--- src/rtl/misr_compactor.sv ---
// MISR response compactor.
// Absorbs masked, folded response patterns into a multiple-input signature
// register for a fixed number of patterns, then compares the signature
// against a golden value and holds the verdict until the next session.
module misr_compactor #(
  parameter int             N    = 17,
  parameter int             M    = 16,
  parameter logic [M-1:0]   POLY = 16'h1021,
  parameter logic [M-1:0]   SEED = '0,
  parameter int             CW   = 16
) (
  input  logic          clk,
  input  logic          rst,
  input  logic          start,
  input  logic [CW-1:0] num_pat,
  input  logic          in_valid,
  input  logic [N-1:0]  in_data,
  input  logic [N-1:0]  in_xmask,
  input  logic [M-1:0]  exp_sig,
  output logic          busy,
  output logic          done,
  output logic [M-1:0]  sig,
  output logic          pass
);

  typedef enum logic [1:0] {
    IDLE = 2'd0,
    RUN  = 2'd1,
    DONE = 2'd2
  } state_t;

  state_t        state;
  state_t        state_nxt;
  logic [CW-1:0] cnt;
  logic [CW-1:0] npat;
  logic [M-1:0]  fold_word;
  logic [M-1:0]  sig_nxt;
  logic          absorb;
  logic          last_pat;

  // XOR-fold an N-bit pattern onto M bit positions (bit k lands on k mod M).
  function automatic logic [M-1:0] fold(input logic [N-1:0] d);
    logic [M-1:0] f;
    f = '0;
    for (int k = 0; k < N; k++) begin
      f[k % M] = f[k % M] ^ d[k];
    end
    return f;
  endfunction

  // One MISR shift: feedback from the top bit through the POLY taps, plus input.
  function automatic logic [M-1:0] misr_step(input logic [M-1:0] s,
                                             input logic [M-1:0] f);
    logic [M-1:0] n;
    logic         fb;
    fb   = s[M-1];
    n[0] = fb ^ f[0];
    for (int i = 1; i < M; i++) begin
      n[i] = s[i-1] ^ (fb & POLY[i]) ^ f[i];
    end
    return n;
  endfunction

  // Unknown bits are zeroed before folding so they cannot corrupt the signature.
  assign fold_word = fold(in_data & ~in_xmask);
  assign sig_nxt   = misr_step(sig, fold_word);
  assign absorb    = (state == RUN) && in_valid;
  assign last_pat  = absorb && (cnt == (npat - CW'(1)));

  // State register.
  always_ff @(posedge clk) begin
    if (rst) begin
      state <= IDLE;
    end else begin
      state <= state_nxt;
    end
  end

  // Next-state logic; start is only honoured in IDLE.
  always_comb begin
    state_nxt = state;
    case (state)
      IDLE: begin
        if (start) begin
          state_nxt = (num_pat == '0) ? DONE : RUN;
        end
      end
      RUN: begin
        if (last_pat) begin
          state_nxt = DONE;
        end
      end
      DONE:    state_nxt = IDLE;
      default: state_nxt = IDLE;
    endcase
  end

  // Status outputs decoded directly from the state.
  always_comb begin
    busy = (state == RUN);
    done = (state == DONE);
  end

  // Signature, pattern counter and verdict.
  always_ff @(posedge clk) begin
    if (rst) begin
      sig  <= SEED;
      cnt  <= '0;
      pass <= 1'b0;
    end else begin
      case (state)
        IDLE: begin
          if (start) begin
            sig  <= SEED;
            cnt  <= '0;
            pass <= 1'b0;
          end
        end
        RUN: begin
          if (absorb) begin
            sig <= sig_nxt;
            cnt <= cnt + CW'(1);
          end
        end
        DONE: begin
          pass <= (sig == exp_sig);
        end
        default: ;
      endcase
    end
  end

  // Pattern count latched when a session is accepted.
  always_ff @(posedge clk) begin
    if ((state == IDLE) && start) begin
      npat <= num_pat;
    end
  end

endmodule

--- config.mk ---
export PLATFORM = ihp-sg13g2
export DESIGN_NAME = misr_compactor
export DESIGN_NICKNAME = d
export VERILOG_FILES = /design/src/rtl/misr_compactor.sv
export SDC_FILE = /design/constraint.sdc
export NUM_CORES = 1
export LEC_CHECK = 0
export ABC_CLOCK_PERIOD_IN_PS = 1440
export BUFFER_PORTS_ARGS = -buffer_cell sg13g2_buf_2
export CAP_MARGIN = 25
export CORE_MARGIN = 35
export CORE_UTILIZATION = 45
export CTS_BUF_LIST = sg13g2_buf_4
export DETAILED_ROUTE_END_ITERATION = 6
export PLACE_DENSITY = 0.82
export SLEW_MARGIN = 20
export SYNTH_ARGS = -nofsm -noshare
export SYNTH_HDL_FRONTEND = slang
export SYNTH_SLANG_ARGS = --single-unit
--- constraint.sdc ---
create_clock -name clk -period 1.44 [get_ports clk]
set_clock_uncertainty 0.15 [all_clocks]
set_input_delay 0.144 -clock clk [delete_from_list [all_inputs] [get_ports clk]]
set_output_delay 0.144 -clock clk [all_outputs]
set_load 0.02 [all_outputs]
=== Word level (Yosys, flattened, before mapping) ===
Index checks and enable logic that the tools add are counted.

* Register bits after elaboration: 51
* Output and inout bits: 19
* Memory bits (writable): 0
* Bits in latches: 0
* Bits in read-only memories: 0
* Bits of input ports: 70
* Memories kept: 0
* Word-level logic and storage cells: 56

* Shift operators: 0
* Reduce and logical (&&, ||, !) cells: 10
* Bitwise logic cells: 21
* $add $sub $neg: 2
* Magnitude comparators: 0
* Equal/unequal tests: 7
* Mux-type cells: 11
* Multipliers: 0
* Div/mod/pow operators: 0

{| class="wikitable"
|+ Operators by type and width
! operator !! number
|-
| one-hot mux 16 bit (2 select lines) || 2
|-
| 2-to-1 mux 16 bit || 3
|-
| == test 16 bit || 2
|-
| XOR 1 bit || 19
|-
| AND 17 bit || 1
|-
| inverter 17 bit || 1
|-
| adder 16 x 1 -> 16 bit (second input constant) || 1
|-
| zero test 16 bit || 1
|-
| subtractor 16 x 1 -> 16 bit (second input constant) || 1
|-
| 2-to-1 mux 2 bit || 3
|-
| != test 2 x 1 -> 1 bit (second input constant) || 2
|-
| one-hot mux 2 bit (2 select lines) || 1
|-
| AND reduction 2 bit || 2
|-
| nonzero test 2 bit || 2
|-
| logical AND 1 bit || 3
|-
| AND reduction 3 bit || 1
|-
| == test 2 x 1 -> 1 bit (second input constant) || 1
|-
| == test 2 bit (second input constant) || 1
|-
| zero test 2 bit || 1
|-
| != test 2 bit (second input constant) || 1
|-
| one-hot mux 1 bit (2 select lines) || 1
|-
| 2-to-1 mux 1 bit || 1
|}

=== Logic depth before layout (Yosys ltp) ===
Gate-level depths: netlist of the first run.

* Depth after elaboration: 6
* Gate-level depth with buffers: 7
* Gate-level depth less buffers: 6

=== Worst setup path after synthesis of the first run ===
No wires, ideal clock.

* Kind: flip-flop to flip-flop
* From: reg npat[1]
* To: reg state[1]
* Slack: -0.016 ns
* Clock period less this slack: 1.456 ns
* Buffers on the path: 0
* Setup time: 0.117 ns
* Arrival time: 1.189 ns
* Cell stages (with the launch flop): 7
* Required time: 1.173 ns
* Path through: dfrbpq_1 nor4_2 nand3_1 mux2_1 a221oi_1 and4_1 a21o_1

* Longest elaborated chain between the ends: 5

{| class="wikitable"
|+ Ends and longest elaborated chain
! what !! line !! source
|-
| from (decl) || 35 || <nowiki>logic [CW-1:0] npat;</nowiki>
|-
| from (signal assigned) || 136 || <nowiki>npat <= num_pat;</nowiki>
|-
| subtractor 16 x 1 -> 16 bit || 68 || <nowiki>assign last_pat = absorb && (cnt == (npat - CW'(1)));</nowiki>
|-
| == test 16 bit || 68 ||
|-
| logical AND 1 bit || 68 ||
|-
| != test 2 x 1 -> 1 bit (no source line) || -- ||
|-
| AND reduction 2 bit (no source line) || -- ||
|-
| to (signal assigned) || 75 || <nowiki>state <= state_nxt;</nowiki>
|-
| to (decl) || 32 || <nowiki>state_t state;</nowiki>
|}

No other way between the ends.
A chain may end at the register's enable or synchronous reset.

=== Worst setup path in the final report of the first run ===
Ends and elaborated chain as after synthesis.

==> results by group, run 1 <==
Outcome
  – Outcome: finished with violations
  – Failing checks: setup timing

Clock tree
  – Num CTS Buffers: 9
  – Skew-Pair Late Insertion Delay: 0.23 ns
  – Clock Pin Slew Worst Setup and Hold Paths: 0.05 ns
  – Sink Count: 51
  – H-tree levels: 3
  – TritonCTS clock tree: built
  – Clock Path Buffers: 2
  – CTS Root Cell: buf_4

Worst setup path
  – Capturing point of the worst reg2reg path: state[1]
  – Setup crit end kind: register
  – Worst R2R Start: npat[1]
  – CP max FO: 5
  – WP data arrival: 1.48 ns
  – Crit-path slowest cell: dfrbpq_2
  – Req. time, crit path: 1.40 ns
  – Startpoint Class: register
  – Largest stage delay, worst path: 0.20 ns
  – CP dominant cell by count: nor4_2
  – Crit-path cells: nor4_2 > buf_2 > nand3_1 > buf_2 > nor4_2 > nor4_2 > nor4_2 > a21o_1
  – Reg2reg path depth: 8
  – R2r setup slk: -0.07 ns
  – Critical setup path kind: reg2reg

Yosys
  – Post-synth top flop: dfrbpq_1
  – Area leader, netlist: dfrbpq_1
  – Synth unique cells: 32
  – Synth top area share: 0.432
  – Area contributors post-synth: dfrbpq_1 (43%), xnor2_1 (12%), nor2_1 (6.2%), mux2_1 (6.0%), a22oi_1 (3.6%)
  – Mapped Cells: 355
  – Synth Register Bits: 51
  – Top cells by count, synth: dfrbpq_1 (51), nor2_1 (49), xnor2_1 (48)
  – Yosys warning count: 1
  – Count leader, synth: dfrbpq_1
  – Mapped Area: 5780 µm²
  – Synthesized area per cell: 16.3 µm²
  – Sequential-to-total area share from yosys stat: 0.432

Drt
  – Metal4 Wirelength: 696 µm
  – DRT Pass-1 Iters: 4
  – Vias: 3242
  – DRC Markers: 0
  – DRT Wirelength: 15000 µm
  – Wire per inst: 25.9 µm
  – ANT nets after route: 0
  – DR iter-0 viols: 173
  – WL Metal2: 9700 µm
  – Vias per cell: 5.61
  – Metal3 routed WL: 4590 µm

Floorplan
  – Starting Density: 0.466
  – Core area: 12400 µm²
  – Row cnt: 29
  – Boundary Pins: 89
  – Die Ht: 183 µm
  – Die ar.: 33600 µm²
  – Tap Count: 0
  – Overall die width: 183 µm

Global routing
  – GR peak layer: Metal2
  – Vias in the first global route: 3180
  – Metal2 Use GR: 0.182
  – Routing usage on Metal3: 0.0657
  – Total gr overflow: 0
  – Initial antenna violation count: 0
  – Global Route Metal4 Usage: 0
  – Overall routing resource usage: 0.0588
  – First-pass GRT wire length: 22400 µm
  – Largest net degree at the start of global routing: 9

Place
  – Dpl cells: 527
  – RePlAce Congestion: 0.477
  – Placed inst area: 7200 µm²
  – Hpwl dp: 11700 µm
  – Port bufs: 88
  – Post-Place Setup Slack: -0.0909 ns

Final layout
  – Share of post-route cells with drive strength above 1: 0.230
  – ANT cells: 0
  – Final std cells w/o fill: 578
  – Cell area after layout: 7930 µm²
  – Fin nets: 643
  – Synthesis-to-finish area growth: 37.1%

STA
  – Period minus WS final: 1.51 ns
  – Worst slew pin tran: 0.221 ns
  – Setup_tns: -0.112 ns
  – Max-fanout violation count: 0
  – Min Hold Slack: 0.0197 ns
  – Fin crit share: 1.05
  – Max Slew Vio Count: 0
  – Hold Violations, Final: 0
  – Fmax: 0.662 GHz
  – RSZ-0062 raised after global routing: yes
  – Final setup margin: -0.0713 ns
  – Final setup violation count: 3
  – Slew HR: 0.912

Hold path
  – Hold Startpoint: start
  – Hold Path Sink: pass
  – Hold WC Path Type: in2reg
  – Worst Hold Depth: 4

Pwr
  – Leakage: 331 nW
  – Maximum VDD drop: 0.00461 V
  – PwrDens: 396 nW/µm²

Flow run
  – Max Cap Viol: 0
[layout by cell type, fill, tap and decap left out, types with 15 or more instances in the layout]
master	instances
buf_1	55
buf_2	96
tiehi	51
mux2_1	19
inv_1	18
a22oi_1	19
dfrbpq_1	46
nor2_1	48
xnor2_1	48
dlygate4sd3_1	17
nand2b_1	15
[registers in the layout, indices dropped and copies added (netlist names)]
name and flops:
pass 1, cnt 16, state 2, npat 16, sig 16
[power by group]
| part | internal (mW) | total, mW | switching [mW] |
|---|---|---|---|
| logic | 0.270 | 0.527 | 0.258 |
| clock network | 0.245 | 0.556 | 0.311 |
| registers | 2.00 | 2.06 | 0.0547 |
[stage by stage]
step,util,total power [mW]
after detailed placement,0.579,2.53
after floorplan,-,2.35
after global placement,0.579,2.52
after global routing,0.638,3.26
after CTS,0.627,3.12
final,0.638,3.14
[worst max-delay path: cells and delay by family (launching register included)]
family | cells | cell delay, ns
buffers and inverters | 2 | 0.26
AOI/OAI and AO/OA | 1 | 0.13
and+or+nand+nor | 5 | 0.66
DFF | 1 | 0.20
[final cells by class]
class	instances	area (µm²)
multi-input combinational	280	3250
sequential	51	2510
clock inverter	7	38.1
fill	606	4490
inverter	11	59.9
tie	51	370
clock buffer	9	131
timing repair buffer	169	1570
[timing repair]
| action | in CTS | in global routing |
|---|---|---|
| setup endpoints to repair | 7 | 8 |
| hold buffers | 17 | 0 |
| setup buffers | 10 | 10 |
| gates resized for setup | 10 | 16 |
| pin swaps | 5 | 14 |
| hold endpoints to repair | 18 | 0 |
[worst max-delay path by stage]
stage | start | depth (start not counted) | end | slack [ns]
final | npat[1] | 8 | state[1] | -0.07
after global routing | npat[1] | 8 | state[1] | -0.15
after CTS | npat[2] | 7 | state[1] | -0.04
after detailed placement | npat[2] | 6 | state[1] | -0.09
after global placement | npat[0] | 6 | state[1] | -0.01
after floorplan | npat[1] | 6 | state[1] | 0.01
[routing by layer]
metal	up-vias	share of wire
Metal4	0	0.046
Metal5	-	0
Metal1	1675	-
Metal2	1447	0.65
Metal3	120	0.31
[cell families (layout without fill, tap and decap cells)]
kind of cell | after synthesis | in the layout | share of synthesized area
buffers and inverters | 23 | 196 | 0.0279
xor gates and xnor gates | 58 | 58 | 0.146
and+or+nand+nor | 155 | 155 | 0.245
other | 1 | 51 | 0.00126
AOI/OAI and AO/OA | 47 | 47 | 0.0843
DFF | 51 | 51 | 0.432
muxes | 20 | 20 | 0.0631
Note: power is estimated with default switching activity, not from simulation.
==> run 2, diff against run 1 <==
--- a/config.mk
+++ b/config.mk
@@ -6,13 +6,12 @@
 export NUM_CORES = 1
 export LEC_CHECK = 0
 export ABC_CLOCK_PERIOD_IN_PS = 1440
-export BUFFER_PORTS_ARGS = -buffer_cell sg13g2_buf_2
+export BUFFER_PORTS_ARGS = -buffer_cell sg13g2_buf_4
 export CAP_MARGIN = 25
-export CORE_MARGIN = 35
 export CORE_UTILIZATION = 45
 export CTS_BUF_LIST = sg13g2_buf_4
 export DETAILED_ROUTE_END_ITERATION = 6
-export PLACE_DENSITY = 0.82
+export PLACE_DENSITY_LB_ADDON = 0.25
 export SLEW_MARGIN = 20
 export SYNTH_ARGS = -nofsm -noshare
 export SYNTH_HDL_FRONTEND = slang
==> run 2 against run 1 <==
The flow still finishes with violations (setup timing). Largest cell class unchanged. Core utilization grew 3.7 points. Cell count shrank 0.35%. Highest routed layer unchanged. Flip-flop and latch count is the same.
==> results by group, run 2 (synthesis results as in run 1) <==
Drt
  – ANT nets after route: 0
  – Metal3 routed WL: 4970 µm
  – DRT Pass-1 Iters: 4
  – Vias per cell: 5.41
  – DRC Markers: 0
  – DR iter-0 viols: 179
  – DRT Wirelength: 13000 µm
  – Metal4 Wirelength: 306 µm
  – Vias: 3115
  – WL Metal2: 7760 µm
  – Wire per inst: 22.6 µm

Final layout
  – Top flop regs: cnt: 16 flops, npat: 16 flops, sig: 16 flops
  – ANT cells: 0
  – Cell area after layout: 8350 µm²
  – Final std cells w/o fill: 576
  – Commonest non-fill, non-tap cell in the layout: buf_4
  – Final core utilization: 0.676
  – Most frequent cells in the layout: buf_4 (98), buf_1 (53), tiehi (51), nor2_1 (49), xnor2_1 (48)
  – Share of post-route cells with drive strength above 1: 0.215
  – Fin nets: 641
  – Synthesis-to-finish area growth: 44.5%

Place
  – Placed inst area: 7730 µm²
  – RePlAce Congestion: 0.464
  – Post-Place Setup Slack: -0.0740 ns
  – Dpl cells: 531
  – Port bufs: 88
  – Hpwl dp: 10500 µm

Clock tree
  – CTS Root Cell: buf_4
  – Clock Pin Slew Worst Setup and Hold Paths: 0.05 ns
  – Clock Path Buffers: 2
  – Sink Count: 51
  – TritonCTS clock tree: built
  – H-tree levels: 3
  – Skew-Pair Late Insertion Delay: 0.25 ns
  – Num CTS Buffers: 9

Worst setup path
  – CP max FO: 5
  – Startpoint Class: register
  – Crit path to: state[1]
  – R2r setup slk: -0.10 ns
  – Worst R2R Start: npat[0]
  – Critical setup path kind: reg2reg
  – Req. time, crit path: 1.42 ns
  – Setup crit end kind: register
  – Reg2reg path depth: 8
  – Capturing point of the worst reg2reg path: state[1]
  – WP data arrival: 1.52 ns
  – Critical path origin: npat[0]

Global routing
  – Initial antenna violation count: 0
  – Largest net degree at the start of global routing: 9
  – Vias in the first global route: 3263
  – Overall routing resource usage: 0.0830
  – First-pass GRT wire length: 20600 µm
  – Total gr overflow: 0

STA
  – Max-fanout violation count: 0
  – Min Hold Slack: 0.0171 ns
  – Final setup margin: -0.104 ns
  – Max Slew Vio Count: 0
  – Setup_tns: -0.173 ns
  – Slew HR: 0.898
  – Period minus WS final: 1.54 ns
  – Hold Violations, Final: 0
  – RSZ-0062 raised after global routing: yes
  – Final setup violation count: 2
  – Fin crit share: 1.07
  – Fmax: 0.648 GHz
  – Worst slew pin tran: 0.255 ns

Floorplan
  – Row cnt: 29
  – Die ar.: 22000 µm²
  – Tap Count: 0
  – Overall die width: 148 µm
  – Die Ht: 148 µm
  – Starting Density: 0.467
  – Core area: 12400 µm²
  – Boundary Pins: 89

Pwr
  – Power Total: 3.19 mW
  – Leakage: 309 nW
  – PwrDens: 382 nW/µm²
  – Maximum VDD drop: 0.00442 V

Hold path
  – Hold WC Path Type: in2reg

Outcome
  – Outcome: finished with violations
  – Failing checks: setup timing

Flow run
  – Max Cap Viol: 0
-- run 2: changes by cell type in the layout (fill, tap and decap cells not counted), sizes merged --
cell | previous run | this run
buf | 161 | 159
-- run 2: layout make-up --
| type | count | area, µm² |
|---|---|---|
| clock buffers | 9 | 131 |
| repair buffers | 167 | 2060 |
| multi-input cells | 280 | 3190 |
| clock inverters | 7 | 38.1 |
| flip-flops and latches | 51 | 2510 |
| fillers | 607 | 4010 |
| tie cells | 51 | 370 |
| inverters | 11 | 59.9 |
-- run 2: power breakdown --
part           switching (mW)  total (mW)  internal (mW)
logic                   0.243       0.560          0.317
clock network           0.327       0.572          0.245
registers              0.0529        2.06           2.00
-- run 2: worst min-delay path by stage --
stage | from | to | slack [ns] | cells past startpoint
floorplan | num_pat[10] | npat[10] | 0.09 | 2
global placement | pass | pass | 0.15 | 2
detailed placement | pass | pass | 0.16 | 2
CTS | start | pass | 0.005 | 4
global route | start | state[1] | 0.003 | 4
finish | start | pass | 0.02 | 4
-- run 2: critical path: stages (launching register included) --
cell and delay [ns]:
dfrbpq_2 0.20, nor4_2 0.23, buf_1 0.13, and3_1 0.14, buf_2 0.11, xnor2_1 0.07, a221oi_1 0.21, nor4_2 0.07
a21o_1 0.12
-- run 2: routing by layer --
metal | vias to the layer above | global-route usage | share of wire
Metal1 | 1676 | - | -
Metal2 | 1377 | 0.231 | 0.60
Metal5 | - | 0 | 0
Metal4 | 0 | 0 | 0.023
Metal3 | 62 | 0.115 | 0.38
-- run 2: repair_timing --
item | 4_1_cts | 5_1_grt
setup endpoints to repair | 4 | 19
endpoints found under the hold margin | 19 | 0
pin swaps | 5 | 12
resized for setup | 5 | 13
hold buffers | 17 | 0
setup buffers | 7 | 6
gates cloned | 0 | 0
